`src/rtl/lenet_f2_pkg.sv`:
```
// Shared constants and tap tag type for the f2 feature-map RAM (read and write side).
package lenet_f2_pkg;

    localparam int unsigned IMG_W          = 14;
    localparam int unsigned IMG_H          = 14;
    localparam int unsigned K              = 5;
    localparam int unsigned DW             = 96;
    localparam int unsigned AW             = 10;
    localparam int unsigned OUT_W          = IMG_W - K + 1;
    localparam int unsigned OUT_H          = IMG_H - K + 1;
    localparam int unsigned TAPS_PER_WIN   = K * K;
    localparam int unsigned TAPS_PER_FRAME = OUT_W * OUT_H * TAPS_PER_WIN;
    localparam int unsigned KW             = $clog2(K);
    localparam int unsigned OCW            = $clog2(OUT_W);
    localparam int unsigned ORW            = $clog2(OUT_H);
    localparam int unsigned TAG_W          = 3;

    typedef struct packed {
        logic first;
        logic last;
        logic frame_last;
    } tap_tag_t;

    typedef enum logic [1:0] {
        ST_IDLE  = 2'd0,
        ST_RUN   = 2'd1,
        ST_DRAIN = 2'd2
    } rd_state_e;

endpackage

```
`src/rtl/f2_rd_fifo.sv`:
```
// Small circular buffer absorbing RAM read latency; head is registered storage, no fall-through.
module f2_rd_fifo #(
    parameter int unsigned DEPTH = 2,
    parameter int unsigned WIDTH = 99,
    parameter int unsigned CW    = $clog2(DEPTH + 1)
) (
    input  logic             clk,
    input  logic             rst_n,
    input  logic             push,
    input  logic [WIDTH-1:0] push_data,
    input  logic             pop,
    output logic [WIDTH-1:0] head,
    output logic [CW-1:0]    count
);

    localparam int unsigned PW = (DEPTH > 1) ? $clog2(DEPTH) : 1;

    logic [WIDTH-1:0] mem [DEPTH];
    logic [PW-1:0]    wr_ptr;
    logic [PW-1:0]    rd_ptr;

    function automatic logic [PW-1:0] bump(input logic [PW-1:0] p);
        return (p == PW'(DEPTH - 1)) ? '0 : p + PW'(1);
    endfunction

    always_ff @(posedge clk or negedge rst_n) begin
        if (!rst_n) begin
            wr_ptr <= '0;
            rd_ptr <= '0;
            count  <= '0;
            for (int i = 0; i < DEPTH; i++) mem[i] <= '0;
        end else begin
            if (push) begin
                mem[wr_ptr] <= push_data;
                wr_ptr      <= bump(wr_ptr);
            end
            if (pop) rd_ptr <= bump(rd_ptr);
            count <= count + CW'(push) - CW'(pop);
        end
    end

    assign head = mem[rd_ptr];

endmodule

```
`src/rtl/f2_window_reader.sv`:
```
// Walks every KxK window of the f2 map, issues RAM reads and streams tap words over valid/ready.
module f2_window_reader
    import lenet_f2_pkg::*;
#(
    parameter int unsigned RD_LAT = 1
) (
    input  logic          clk,
    input  logic          rst_n,
    input  logic          start,
    output logic          busy,
    output logic          done,
    output logic [AW-1:0] f2_raddr,
    output logic          f2_rd_en,
    input  logic [DW-1:0] f2_rdata,
    output logic [DW-1:0] win_data,
    output logic          win_valid,
    input  logic          win_ready,
    output logic          win_first,
    output logic          win_last,
    output logic          frame_last
);

    localparam int unsigned DEPTH = RD_LAT + 1;
    localparam int unsigned CW    = $clog2(DEPTH + 1);
    localparam int unsigned FW    = DW + TAG_W;

    rd_state_e        state, state_nxt;
    logic [KW-1:0]    kc, kr;
    logic [OCW-1:0]   ocol;
    logic [ORW-1:0]   orow;
    logic [AW-1:0]    win_base, row_base;
    logic [CW-1:0]    pend;
    logic             issue_c, pop_c, done_c;
    tap_tag_t         tag_c, head_tag;
    logic [RD_LAT-1:0] trk_vld;
    tap_tag_t         trk_tag [RD_LAT];
    logic [CW-1:0]    fifo_count;
    logic [FW-1:0]    fifo_head;

    // Tags of the tap about to be issued
    always_comb begin
        tag_c.first      = (kc == '0) && (kr == '0);
        tag_c.last       = (kc == KW'(K - 1)) && (kr == KW'(K - 1));
        tag_c.frame_last = tag_c.last && (ocol == OCW'(OUT_W - 1)) && (orow == ORW'(OUT_H - 1));
    end

    always_ff @(posedge clk or negedge rst_n) begin
        if (!rst_n) state <= ST_IDLE;
        else        state <= state_nxt;
    end

    always_comb begin
        state_nxt = state;
        case (state)
            ST_IDLE:  if (start) state_nxt = ST_RUN;
            ST_RUN:   if (issue_c && tag_c.frame_last) state_nxt = ST_DRAIN;
            ST_DRAIN: if (pop_c && head_tag.frame_last) state_nxt = ST_IDLE;
            default:  state_nxt = ST_IDLE;
        endcase
    end

    // Credit rule: reads outstanding (in flight + buffered) never exceed buffer depth
    always_comb begin
        pop_c   = win_valid && win_ready;
        issue_c = 1'b0;
        done_c  = 1'b0;
        if (state == ST_RUN)   issue_c = (pend < CW'(DEPTH)) || pop_c;
        if (state == ST_DRAIN) done_c  = pop_c && head_tag.frame_last;
    end

    assign busy     = (state != ST_IDLE);
    assign f2_rd_en = issue_c;

    always_ff @(posedge clk or negedge rst_n) begin
        if (!rst_n) begin
            done <= 1'b0;
            pend <= '0;
        end else begin
            done <= done_c;
            pend <= pend + CW'(issue_c) - CW'(pop_c);
        end
    end

    // Incremental address walk: kc, then kr (row stride), then window column, then window row
    always_ff @(posedge clk or negedge rst_n) begin
        if (!rst_n) begin
            kc       <= '0;
            kr       <= '0;
            ocol     <= '0;
            orow     <= '0;
            win_base <= '0;
            row_base <= '0;
            f2_raddr <= '0;
        end else if (issue_c) begin
            if (kc != KW'(K - 1)) begin
                kc       <= kc + KW'(1);
                f2_raddr <= f2_raddr + AW'(1);
            end else if (kr != KW'(K - 1)) begin
                kc       <= '0;
                kr       <= kr + KW'(1);
                row_base <= row_base + AW'(IMG_W);
                f2_raddr <= row_base + AW'(IMG_W);
            end else begin
                kc <= '0;
                kr <= '0;
                if (tag_c.frame_last) begin
                    ocol     <= '0;
                    orow     <= '0;
                    win_base <= '0;
                    row_base <= '0;
                    f2_raddr <= '0;
                end else if (ocol != OCW'(OUT_W - 1)) begin
                    ocol     <= ocol + OCW'(1);
                    win_base <= win_base + AW'(1);
                    row_base <= win_base + AW'(1);
                    f2_raddr <= win_base + AW'(1);
                end else begin
                    ocol     <= '0;
                    orow     <= orow + ORW'(1);
                    win_base <= win_base + AW'(IMG_W - OUT_W + 1);
                    row_base <= win_base + AW'(IMG_W - OUT_W + 1);
                    f2_raddr <= win_base + AW'(IMG_W - OUT_W + 1);
                end
            end
        end
    end

    // In-flight tracker aligned with the RAM read latency
    always_ff @(posedge clk or negedge rst_n) begin
        if (!rst_n) begin
            trk_vld <= '0;
            for (int i = 0; i < RD_LAT; i++) trk_tag[i] <= '0;
        end else begin
            trk_vld[0] <= issue_c;
            trk_tag[0] <= tag_c;
            for (int i = 1; i < RD_LAT; i++) begin
                trk_vld[i] <= trk_vld[i-1];
                trk_tag[i] <= trk_tag[i-1];
            end
        end
    end

    f2_rd_fifo #(
        .DEPTH (DEPTH),
        .WIDTH (FW),
        .CW    (CW)
    ) u_fifo (
        .clk       (clk),
        .rst_n     (rst_n),
        .push      (trk_vld[RD_LAT-1]),
        .push_data ({f2_rdata, trk_tag[RD_LAT-1]}),
        .pop       (pop_c),
        .head      (fifo_head),
        .count     (fifo_count)
    );

    assign win_valid  = (fifo_count != '0);
    assign head_tag   = tap_tag_t'(fifo_head[TAG_W-1:0]);
    assign win_data   = fifo_head[FW-1:TAG_W];
    assign win_first  = win_valid & head_tag.first;
    assign win_last   = win_valid & head_tag.last;
    assign frame_last = win_valid & head_tag.frame_last;

endmodule

```
`config.mk`:
```
export PLATFORM = asap7
export DESIGN_NAME = f2_window_reader
export DESIGN_NICKNAME = d
export VERILOG_FILES = /design/src/rtl/lenet_f2_pkg.sv /design/src/rtl/f2_rd_fifo.sv /design/src/rtl/f2_window_reader.sv
export SDC_FILE = /design/constraint.sdc
export NUM_CORES = 1
export LEC_CHECK = 0
export BUFFER_PORTS_ARGS = -buffer_cell BUFx4_ASAP7_75t_R
export CAP_MARGIN = 10
export CORE_MARGIN = 1
export CORE_UTILIZATION = 45
export CORNER = TC
export CTS_CLUSTER_SIZE = 12
export DETAILED_ROUTE_END_ITERATION = 6
export PLACE_DENSITY = 0.76
export RECOVER_POWER = 25
export SLEW_MARGIN = 10
export SYNTH_ARGS = -nofsm -noshare
export SYNTH_HDL_FRONTEND = slang
export SYNTH_SLANG_ARGS = --single-unit
```
`constraint.sdc`:
```
# times in ps, capacitances in fF
create_clock -name clk -period 390 [get_ports clk]
set_input_delay 78 -clock clk [delete_from_list [all_inputs] [get_ports clk]]
set_output_delay 78 -clock clk [all_outputs]
set_load 5 [all_outputs]
```
After elaboration in Yosys (flattened, before gate mapping)
Index checks and enable logic that the tools add are counted.
- input bits: 100
- output and inout port bits: 113
- word-level logic and storage cells: 99
- register bits: 255
- eq/ne operators: 13
- $lt $le $gt $ge: 4
- add/subtract/negate cells: 14
- reductions and logical operators: 18
- bitwise gates (word level): 7
- mux-type cells: 24
- operators with widths (operator ; number):
    $mux W99 ; 4
    $bwmux W198 ; 1
    $demux W99 S1 ; 1
    $mux W10 ; 4
    $add A10 B1 Y10 const B ; 2
    $mux W4 ; 4
    $add A10 B3 Y10 const B ; 1
    $add A10 B4 Y10 const B ; 1
    $add A4 B1 Y4 const B ; 2
    $eq A4 B4 Y1 const B ; 2
    $logic_and A1 B1 Y1 ; 8
    $add A3 B1 Y3 const B ; 2
    $eq A3 B3 Y1 const B ; 2
    $logic_not A3 Y1 ; 2
    $mux W2 ; 3
    $mux W3 ; 2
    $ne A2 B2 Y1 const B ; 3
    $ne A3 B3 Y1 const B ; 2
    $pmux W2 S3 ; 1
    $reduce_and A3 Y1 ; 2
    $add A2 B1 Y2 ; 2
    $ge A2 B2 Y1 const B ; 2
    $mux W1 ; 4
    $ne A4 B4 Y1 const B ; 1
    other kinds (15) ; 22

Logic depth before layout (Yosys ltp)
Gate-level depths: netlist (run 1).
- word-level depth: 7
- depth in mapped cells: 9
- depth with buffers taken out: 9

Modules after synthesis
Synthesis (run 1) repeated with hierarchy kept, for this count alone.
- cell total of the unflattened synthesis: 1315
- area, all modules: 188.767 µm²
- modules (own cells, without submodules) (module ; instances ; cells an instance ; area each (µm²) ; seq. area each (µm²)):
    f2_rd_fifo ; 1 ; 991 ; 143.321 ; 76.574
    f2_window_reader ; 1 ; 324 ; 45.446 ; 20.091

Worst setup path before layout (run 1)
Ideal clock, no wire load.
- path type: reg-to-reg
- start: reg ocol[3]
- end: reg win_base[7]
- clock period less this slack: 377.4 ps
- library setup time: 19.0 ps
- path slack: 12.6 ps
- arrival time: 358.4 ps
- stages on the path, launching flop included: 10
- required time: 371.0 ps
- buffers on the path: 0
- cells stage by stage: DFFASRHQNx1 -> INVx1 -> AND4x2 -> INVx2 -> FAx1 -> INVx1 -> OR5x1 -> XNOR2x2 -> AND3x1 -> AO21x1
- longest elaborated chain between the ends: 4
- elaborated cells between the ends (all ways): 6
- classes of those cells: eq/ne (2); mux (2); reduce/logical (2)
- RTL lines (what ; line ; RTL):
    from (decl) ; f2_window_reader.sv:29 ; logic [OCW-1:0] ocol;
    from (signal assigned) ; f2_window_reader.sv:113 ; ocol <= ocol + OCW'(1);
    $eq A4 B4 Y1 ; f2_window_reader.sv:44 ; tag_c.frame_last = tag_c.last && (ocol == OCW'(OUT_W - 1)) && (orow == ORW'(OUT_H - 1));
    $logic_and A1 B1 Y1 (2 in series) ; f2_window_reader.sv:44 ;
    $mux W10 (*) ; f2_window_reader.sv:106 ; if (tag_c.frame_last) begin
    to (signal assigned) ; f2_window_reader.sv:114 ; win_base <= win_base + AW'(1);
    to (signal assigned) ; f2_window_reader.sv:120 ; win_base <= win_base + AW'(IMG_W - OUT_W + 1);
    to (decl) ; f2_window_reader.sv:31 ; logic [AW-1:0] win_base, row_base;
Every way passes the cells marked *; elsewhere a longest branch is shown, timed or not.
A chain may end at the register's enable or synchronous reset.

Worst setup path after layout (run 1)
- start: reg u_fifo.rd_ptr
- end: out win_data[9]
- longest elaborated chain between the ends: 4
- RTL lines (what ; line ; RTL):
    from (decl) ; f2_rd_fifo.sv:20 ; logic [PW-1:0] rd_ptr;
    from (signal assigned) ; f2_rd_fifo.sv:37 ; if (pop) rd_ptr <= bump(rd_ptr);
    $not A1 Y2 (implied by the code) ; f2_rd_fifo.sv:42 ; assign head = mem[rd_ptr];
    $mux W99 (implied by the code) (3 in series) ; f2_rd_fifo.sv:42 ;
    to (decl) ; f2_window_reader.sv:15 ; output logic [DW-1:0] win_data,
Every way passes these cells. The select of a mux whose other input is x is not followed.

==> impl_summary.txt, run 1 <==
----------------------------------------------------
[Outcome]
  Status ... completed

[Pwr]
  Leakage ... 167 nW
  Ratio of total power to cell area ... 22100 nW/µm²
  Worst IR drop on VDD ... 6930 µV

[Timing]
  Achievable frequency ... 2.57 GHz
  Number of hold-slack violations in the final timing report ... 0
  Final count of pins violating max slew ... 0
  Final worst path period share ... 99.8%
  Max_slew headroom ... 3.04%
  Setup slack after layout ... 0.670 ps
  Post-route minimum period ... 389 ps
  Setup repair after global routing missed its margin ... true
  Worst Max-Slew Pin Slew ... 310 ps
  Clock Skews ... 7.08 ps
  Finish-stage setup viols ... 0

[Synthesis]
  Mean area per synthesized cell ... 0.154 µm²
  Number of distinct library cells after synthesis ... 47
  Synthesis-stage register bit count ... 255
  Sequential area share after synthesis ... 52.6%
  Cell count after synthesis ... 1195
  Total of warnings raised by yosys ... 1
  Cell area after technology mapping ... 184 µm²

[Detailed routing]
  Vias after detailed routing ... 13200
  Number of DRC markers in iteration 0 ... 320
  Number of remaining DRC errors ... 0
  Detailed-route vias per instance ... 6.82
  Total routed wirelength ... 4000 µm
  Number of iterations in the first detailed-routing pass ... 3
  WL/cell ... 2.07 µm
  DRT antenna net count ... 0

[Critical path]
  Kind of end point of the critical path ... output port
  CP Launch Type ... flop
  Arrival time at the worst endpoint ... 311 ps
  Peak per-stage delay on the critical path ... 61 ps
  Cell chain of the critical path ... BUFx6f -> INVx6 -> BUFx16f -> AOI21x1 -> BUFx4
  Slowest CP cell ... DFFASRHQNx1
  Setup Crit Path Kind ... flop to output port
  Largest fanout on the critical path ... 26
  CP required ... 312 ps

[Place]
  PortBufs ... 212
  Total placed instance area ... 218 µm²
  Dpl hpwl ... 2640 µm
  Routability cong. ... 0.560
  Pre-CTS setup slack ... 22.5 ps

[Floorplanning]
  Number of rows in the core area ... 74
  Die Y ... 22.2 µm
  Chip Width ... 22.2 µm
  Total die area ... 493 µm²
  I/O pin count ... 213
  Core region area ... 402 µm²
  Effective utilization at floorplan ... 45.7%

[Global route]
  Global-route wire length before repair ... 6110 µm
  Pin count of the biggest net entering global routing ... 111
  Via count of the first global-routing pass ... 11700
  GRT Util Overall ... 9.46%
  Total gr overflow ... 0

[Clock tree]
  CTS clock-pin slew for the worst setup and hold paths ... 16 ps
  Clock sinks ... 255
  Clk buf depth ... 3
  Cell chosen for the clock root ... BUFx4
  CTS HTree Levels ... 1
  Num CTS Buffers ... 31
  Clk Latency, worst-skew pair ... 104 ps
  TritonCTS clock tree ... built

[Worst hold path]
  Worst min path class ... primary input to flop

[Run]
  Max Cap Viol ... 0

[Finish]
  Inserted Diodes ... 0
  Area added between synthesis and finish ... 30.1%
  Share of layout cells above drive strength 1 ... 34.2%
  Post-layout nets ... 1860
  Commonest non-fill, non-tap cells in the layout ... 255 x DFFASRHQNx1, 255 x TIEHIx1, 211 x AO21x1
  Post-route cell area ... 239 µm²

----------------------------------------------------
path summary, 6_finish.rpt:
path | startpoint | endpoint | slack, ps | cells past startpoint
worst max-delay path | u_fifo.rd_ptr | win_data[9] | 0.7 | 5
worst min-delay path | win_ready | done | 11 | 2
worst max register to register | ocol[3] | win_base[7] | 15 | 9
worst min register to register | trk_tag[0] | u_fifo.mem[0] | 57 | 1
max in group asynchronous | rst_n | u_fifo.mem[139] | 237 | 3
min in group asynchronous | rst_n | u_fifo.count[0] | 35 | 3
flip-flops by register name, summed over array words and instances, names as in the netlist:
register and count:
kc 3, kr 3, state 2, win_base 10
u_fifo.wr_ptr 1, pend 2, orow 4, ocol 4
u_fifo.mem 198, u_fifo.rd_ptr 1, trk_vld 1, f2_raddr 10
done 1, trk_tag 3, u_fifo.count 2, row_base 10
worst max-delay path: cells and delay by family, from the launching register on:
kind | cells | cell delay (ps)
flops | 1 | 61
compound gates | 1 | 19
buf+inv | 4 | 110
metrics by stage:
step | std cells | utilization (%) | total power, mW | TNS [ps] | hold WS, ps
after CTS | 1835 | 57.1 | 5.17 | 0 | 0.00985
after global placement | 1759 | 54.2 | 4.37 | 0 | 57.6
after detailed placement | 1759 | 54.2 | 4.39 | 0 | 58.7
final | 1931 | 59.4 | 5.28 | 0 | 10.6
after global routing | 1931 | 59.4 | 5.45 | -839 | 1.65
after floorplan | 1449 | - | 3.71 | 0 | 55.0
where the power goes:
part	switching [mW]	internal, mW
registers	0.307	1.28
clock network	0.275	0.439
logic	1.57	1.40
total	2.15	3.12
layout make-up:
class	count	area, µm²
clock buffer	56	9.04
inverter	53	2.45
tap	148	4.32
clock inverter	1	0.0729
multi-input combinational	811	80.0
timing repair inverter	1	0.0729
sequential	255	96.7
tie	255	11.2
fill	1892	163
timing repair buffer	351	35.3
synth_stat cells, drive strengths merged:
master,instances,area (µm²)
OA21,20,2.04
OR2,6,0.525
AO32,6,0.700
XNOR2,18,2.89
AO22,4,0.554
DFFASRHQN,255,96.7
NAND2,23,2.25
FA,1,0.204
OA211,8,0.933
AND4,11,1.18
BUF,75,5.93
NOR2,203,17.8
OR3,24,2.11
AND5,4,0.467
OR4,11,1.17
AND2,117,10.4
AO221,3,0.437
TIEHI,1,0.0437
AND3,14,1.36
NAND3,1,0.292
OAI22,2,0.292
OA222,1,0.175
AOI22,1,0.146
OAI21,8,0.933
INV,53,2.36
AOI21,100,11.7
AOI211,1,0.175
OR5,5,0.612
XOR2,4,0.642
AO21,215,18.9
timing repair:
item / in CTS / in global routing
hold buffers: 9 / 89
setup buffers: 7 / 5
endpoints found under the hold margin: 40 / 178
pin swaps: 1 / 19
cloned: 3 / 2
gates resized for setup: 18 / 66
endpoints found under the setup margin: 100 / 97
layer usage:
layer  global-route usage [%]  up-vias  routed length, µm
M1                          -     4864                  -
M2                       23.1     7265               1430
M3                       18.9      882               1960
M4                       2.30      168                455
M5                       2.27        0                152
M6                          0        0                  0
M7                          0        -                  0
cells by family after synthesis:
kind of cell | after synthesis | share of synthesized area [%]
other | 1 | 0.0238
xor gates and xnor gates | 22 | 1.92
and+or+nand+nor | 419 | 20.7
adders and majority gates | 1 | 0.111
DFF | 255 | 52.6
buffers and inverters | 128 | 4.51
AOI/OAI and AO/OA | 369 | 20.1
Note: power is estimated with default switching activity, not from simulation.
==> run 2: changes to the inputs <==
Settings changed: SETUP_SLACK_MARGIN from default to 2.0, TNS_END_PERCENT from default to 30.
==> run 2 against run 1 <==
Against the previous run:
- the flow now finishes with violations (negative setup slack)
- via count fell by 0.21%
- sequential share of layout area shrank 0.098 points
- setup slack got worse by 1.2 ps
==> impl_summary.txt, run 2 (same netlist as run 1, synthesis figures left out) <==
----------------------------------------------------
[Outcome]
  Status ... complete, but fails checks
  Violations in the final reports ... negative setup slack

[Detailed routing]
  Number of iterations in the first detailed-routing pass ... 4 (+1)
  Uppermost layer routed ... M5
  WL/cell ... 2.07 µm (about the same)
  M3 routed wirelength ... 1940 µm (-1.2%)
  Number of remaining DRC errors ... 0 (unchanged)
  DRT antenna net count ... 0 (unchanged)
  Detailed-route vias per instance ... 6.83 (about the same)
  Vias after detailed routing ... 13200 (-0.21%)
  Total routed wirelength ... 3990 µm (-0.27%)
  M4 routed WL ... 481 µm (+5.7%)
  Routed length on M2 ... 1420 µm (-0.70%)
  Number of DRC markers in iteration 0 ... 354 (+11%)

[Timing]
  Max_slew headroom ... 4.00% (+0.96 points)
  Achievable frequency ... 2.56 GHz (-0.30%)
  Number of hold-slack violations in the final timing report ... 0 (unchanged)
  Finish-stage setup viols ... 1 (+1)
  Final count of pins violating max slew ... 0 (unchanged)
  Total negative slack ... -0.515 ps (-0.515 ps)
  Worst Max-Slew Pin Slew ... 307 ps (-3.06 ps)
  Post-route minimum period ... 391 ps (+1.19 ps)
  Setup repair after global routing missed its margin ... true
  Setup slack after layout ... -0.515 ps (-1.19 ps)
  Final worst path period share ... 100% (+0.30 points)
  Clock Skews ... 7.19 ps (+0.117 ps)

[Clock tree]
  CTS clock-pin slew for the worst setup and hold paths ... 16 ps (about the same)
  Num CTS Buffers ... 31 (unchanged)
  Clk buf depth ... 3 (unchanged)
  CTS HTree Levels ... 1 (unchanged)
  TritonCTS clock tree ... built
  Cell chosen for the clock root ... BUFx4
  Clk Latency, worst-skew pair ... 103 ps (about the same)
  Clock sinks ... 255 (unchanged)

[Floorplanning]
  Die Y ... 22.2 µm (unchanged)
  Number of rows in the core area ... 74 (unchanged)
  Chip Width ... 22.2 µm (unchanged)
  Total die area ... 493 µm² (unchanged)
  I/O pin count ... 213 (unchanged)
  Effective utilization at floorplan ... 45.7% (unchanged)
  Core region area ... 402 µm² (unchanged)

[Place]
  Total placed instance area ... 218 µm² (unchanged)
  Routability cong. ... 0.560 (unchanged)
  PortBufs ... 212 (unchanged)
  Dpl hpwl ... 2640 µm (unchanged)
  Count of placed standard cells including taps ... 1759 (unchanged)

[Run]
  Max Cap Viol ... 0 (unchanged)

[Critical path]
  CP required ... 312 ps (about the same)
  Largest fanout on the critical path ... 25 (-3.8%)
  Arrival time at the worst endpoint ... 313 ps (about the same)
  Setup Crit Path Kind ... flop to output port
  CP Launch Type ... flop
  Kind of end point of the critical path ... output port
  Cell chain of the critical path ... BUFx6f -> BUFx16f -> AND2x2 -> AOI21x1 -> BUFx4
  Peak per-stage delay on the critical path ... 61 ps (about the same)
  Slowest CP cell ... DFFASRHQNx1

[Global route]
  GRT Util Overall ... 9.41% (-0.045 points)
  Via count of the first global-routing pass ... 11700 (+0.043%)
  Total gr overflow ... 0 (unchanged)
  Global-route wire length before repair ... 6090 µm (-0.33%)
  Pin count of the biggest net entering global routing ... 111 (unchanged)

[Finish]
  Max reg flops ... 198 (unchanged)
  Inserted Diodes ... 0 (unchanged)
  Post-layout nets ... 1855 (-0.27%)
  Share of layout cells above drive strength 1 ... 34.0% (-0.19 points)
  Final core area utilization ... 59.5% (+0.14 points)
  Post-route cell area ... 240 µm² (+0.24%)
  Area added between synthesis and finish ... 30.4%
  Top register by number of flip-flops ... u_fifo.mem
  Filler instances ... 1891 (-0.053%)
  Count of non-filler cells in the finished layout ... 1926 (-0.26%)
  Commonest non-fill, non-tap cells in the layout ... 255 x DFFASRHQNx1, 255 x TIEHIx1, 211 x AO21x1

[Pwr]
  Ratio of total power to cell area ... 22200 nW/µm² (+0.45%)
  Leakage ... 168 nW (+0.60%)
  Worst IR drop on VDD ... 7260 µV (+4.7%)
  Power, Total ... 5.31 mW (+0.69%)

[Worst hold path]
  Worst min path class ... primary input to flop

----------------------------------------------------
## run 2: changes by cell type in the layout (fill, tap and decap cells not counted)
cell	before	now
BUFx6f	17	31
BUFx4	190	180
AND2x2	94	85
AND2x4	22	31
BUFx3	24	19
BUFx4f	9	5
BUFx10	9	10
BUFx12f	1	0
## run 2: what timing repair did
item,4_1_cts,5_1_grt
endpoints found under the hold margin,40,178
endpoints found under the setup margin,100,100
gates resized for setup,19,97
setup buffers,7,0
hold buffers,9,89
pin swaps,1,28
gates cloned,2,3
## run 2: path summary, 6_finish.rpt
path | start | cells after the start | slack, ps | to
min | win_ready | 2 | 10 | done
min reg2reg | trk_tag[0] | 1 | 57 | u_fifo.mem[0]
max | u_fifo.rd_ptr | 5 | -0.5 | win_data[32]
max in group asynchronous | rst_n | 3 | 236 | u_fifo.mem[134]
min in group asynchronous | rst_n | 3 | 34 | u_fifo.count[0]
max reg2reg | ocol[3] | 9 | 15 | f2_raddr[7]
## run 2: cell type report
class	instances	area, µm²	area share [%]
clock buffers	56	9.04	3.77
well taps	148	4.32	1.80
flip-flops and latches	255	96.7	40.3
multi-input cells	811	80.5	33.6
repair inverters	1	0.0729	0.0304
repair buffers	346	35.4	14.8
clock inverters	1	0.0729	0.0304
inverters	53	2.45	1.02
tie cells	255	11.2	4.65
## run 2: power by group
part / switching [mW] / internal (mW)
clock network: 0.274 / 0.439
registers: 0.310 / 1.28
logic: 1.58 / 1.43
total: 2.16 / 3.15
## run 2: per-layer routing
metal	track usage, %	vias to the layer above
M2	23.1	7214
M7	0	-
M3	18.6	912
M1	-	4854
M6	0	0
M5	2.26	0
M4	2.35	171
## run 2: through the flow
step,worst slack (ps),hold WS [ps]
after floorplan,12.6,55.0
after global placement,28.2,57.6
after detailed placement,22.5,58.7
after CTS,2.05,0.00985
after global routing,-13.5,1.65
final,-0.515,10.3
## run 2: worst max-delay path: cells and delay by family (launching register included)
family	cells	cell delay, ps
buffers and inverters	3	87
DFF	1	61
AOI/OAI and AO/OA	1	12
and+or+nand+nor	1	34
==> run 3: changes to the inputs <==
Settings changed: CORE_UTILIZATION 45 to 40, PLACE_DENSITY 0.76 to 0.7.
==> run 3 against run 2 <==
Against the previous run:
- the run ends with max-slew violations, negative setup slack unresolved
- cell area down 4.2%
- worst hold slack better by 5.1 ps
- sequential share of layout area up 1.8 points
==> impl_summary.txt, run 3 (same netlist as run 1, synthesis figures left out) <==
----------------------------------------------------
[Outcome]
  Status ... complete, but fails checks
  Violations in the final reports ... max-slew violations, negative setup slack

[Timing]
  Max_slew headroom ... -40.0% (-44 points)
  Finish-stage setup viols ... 43 (+42)
  Post-route minimum period ... 418 ps (+27.8 ps)
  Setup slack after layout ... -28.3 ps (-27.8 ps)
  Achievable frequency ... 2.39 GHz (-6.6%)
  Setup repair after global routing missed its margin ... true
  Final worst path period share ... 107% (+7.1 points)
  Clock Skews ... 8.37 ps (+1.17 ps)
  Final count of pins violating max slew ... 86 (+86)
  Worst Max-Slew Pin Slew ... 448 ps (+141 ps)
  Number of hold-slack violations in the final timing report ... 0 (unchanged)

[Finish]
  Top register by number of flip-flops ... u_fifo.mem
  Inserted Diodes ... 0 (unchanged)
  Final core area utilization ... 50.3% (-9.2 points)
  Share of layout cells above drive strength 1 ... 29.3% (-4.7 points)
  Commonest non-fill, non-tap cells in the layout ... 255 x DFFASRHQNx1, 255 x TIEHIx1, 211 x AO21x1
  Area added between synthesis and finish ... 25.0%
  Post-layout nets ... 1759 (-5.2%)
  Max reg flops ... 198 (unchanged)

[Worst hold path]
  Worst min path class ... primary input to flop

[Clock tree]
  TritonCTS clock tree ... built
  CTS clock-pin slew for the worst setup and hold paths ... 13 ps (-4 ps)
  Clk Latency, worst-skew pair ... 92 ps (-11 ps)
  CTS HTree Levels ... 1 (unchanged)
  Num CTS Buffers ... 25 (-19%)
  Clk buf depth ... 3 (unchanged)
  Cell chosen for the clock root ... BUFx8
  Clock sinks ... 255 (unchanged)

[Floorplanning]
  Chip Width ... 23.4 µm (+5.5%)
  Die Y ... 23.4 µm (+5.5%)
  I/O pin count ... 213 (unchanged)
  Core region area ... 456 µm² (+13%)
  Number of rows in the core area ... 79 (+6.8%)
  Total die area ... 549 µm² (+11%)
  Effective utilization at floorplan ... 40.3% (-5.4 points)

[Place]
  Pre-CTS setup slack ... 20.4 ps (-2.05 ps)
  Dpl hpwl ... 2740 µm (+3.7%)
  Routability cong. ... 0.532 (-5.1%)
  PortBufs ... 212 (unchanged)

[Critical path]
  Destination of the worst register-to-register timing path ... win_base[7]
  Setup Crit Path Kind ... flop to output port
  Timing endpoint of the critical path ... win_data[15]
  Peak per-stage delay on the critical path ... 61 ps (about the same)
  CP required ... 312 ps (about the same)
  Logic depth of the worst path, buffers included ... 5 (unchanged)
  Cell chain of the critical path ... BUFx3 -> BUFx24 -> AND2x2 -> AOI21x1 -> BUFx4
  Timing startpoint of the critical path ... u_fifo.rd_ptr
  Slowest CP cell ... DFFASRHQNx1
  CP Buf/Inv Count ... 3 (unchanged)
  Arrival time at the worst endpoint ... 340 ps (+28 ps)
  Largest fanout on the critical path ... 51 (+100%)
  R2r setup slk ... 16 ps (about the same)
  Kind of end point of the critical path ... output port
  Worst flop-to-flop path startpoint ... ocol[3]
  R2r worst-path depth ... 9 (unchanged)
  Cell family with the largest share of critical-path delay ... buffers and inverters
  CP Launch Type ... flop

[Detailed routing]
  WL/cell ... 2.21 µm (+6.6%)
  Number of remaining DRC errors ... 0 (unchanged)
  Number of DRC markers in iteration 0 ... 358 (+1.1%)
  Vias after detailed routing ... 12500 (-4.8%)
  Total routed wirelength ... 4010 µm (+0.50%)
  Number of iterations in the first detailed-routing pass ... 6 (+2)
  DRT antenna net count ... 0 (unchanged)
  Detailed-route vias per instance ... 6.90 (+1.0%)

[Global route]
  Pin count of the biggest net entering global routing ... 102 (-8.1%)
  M2 usage ... 21.1% (-2.0 points)
  Most Crowded Layer GR ... M2
  Fraction of M3 tracks used by global routing ... 17.1% (-1.6 points)
  Global-route wire length before repair ... 6290 µm (+3.3%)
  Via count of the first global-routing pass ... 11700 (-0.060%)
  Total gr overflow ... 0 (unchanged)
  GRT Util Overall ... 8.64% (-0.77 points)
  M4 track demand over resource ... 2.22% (-0.12 points)

[Pwr]
  Ratio of total power to cell area ... 22600 nW/µm² (+2.0%)
  Power, Total ... 5.19 mW (-2.3%)
  Worst IR drop on VDD ... 11700 µV (+61%)
  Leakage ... 157 nW (-6.2%)

[Run]
  Max Cap Viol ... 0 (unchanged)

----------------------------------------------------
-- run 3: area by class of cell --
class / count / area (µm²)
Fill cell: 2208 / 226
Sequential cell: 255 / 96.7
Multi-Input combinational cell: 811 / 79.2
Timing Repair Buffer: 256 / 27.5
Tie cell: 255 / 11.2
Clock buffer: 25 / 7.58
Tap cell: 158 / 4.61
Inverter: 53 / 2.49
Clock inverter: 1 / 0.350
Timing Repair inverter: 1 / 0.0729
-- run 3: worst min-delay path by stage --
stage,from,to,slack [ps],depth (start not counted)
floorplan,row_base[0],row_base[0],55,1
global placement,row_base[0],row_base[0],57,1
detailed placement,row_base[0],row_base[0],58,1
CTS,f2_rdata[38],u_fifo.mem[41],12,2
global route,f2_rdata[42],u_fifo.mem[45],9,2
finish,f2_rdata[35],u_fifo.mem[38],15,2
-- run 3: per-layer routing --
layer / up-vias / part of all wire, % / wire (µm)
M1: 4637 / - / -
M6: 0 / 0 / 0
M5: 0 / 3.7 / 148
M2: 6977 / 38 / 1520
M3: 757 / 48 / 1930
M7: - / 0 / 0
M4: 151 / 10 / 418
-- run 3: what timing repair did --
action | 4_1_cts | 5_1_grt
pin swaps | 3 | 2
setup buffers | 5 | 1
endpoints found under the hold margin | 3 | 0
hold buffers | 1 | 0
cloned | 1 | 1
setup endpoints to repair | 100 | 100
gates resized for setup | 9 | 32
-- run 3: through the flow --
| step | instances | hold WS, ps | TNS (ps) | cell area (µm²) |
|---|---|---|---|---|
| after floorplan | 1449 | 55.0 | 0 | 195 |
| after CTS | 1813 | 11.7 | -12.4 | 228 |
| after detailed placement | 1780 | 58.2 | 0 | 220 |
| after global routing | 1815 | 8.88 | -1546 | 230 |
| after global placement | 1780 | 57.5 | 0 | 220 |
| final | 1815 | 15.4 | -632 | 230 |
-- run 3: where the power goes --
| group | internal, mW | switching (mW) | total [mW] |
|---|---|---|---|
| Combinational | 1.35 | 1.55 | 2.91 |
| Sequential | 1.28 | 0.302 | 1.58 |
| Clock | 0.412 | 0.289 | 0.701 |
| Total | 3.04 | 2.15 | 5.19 |
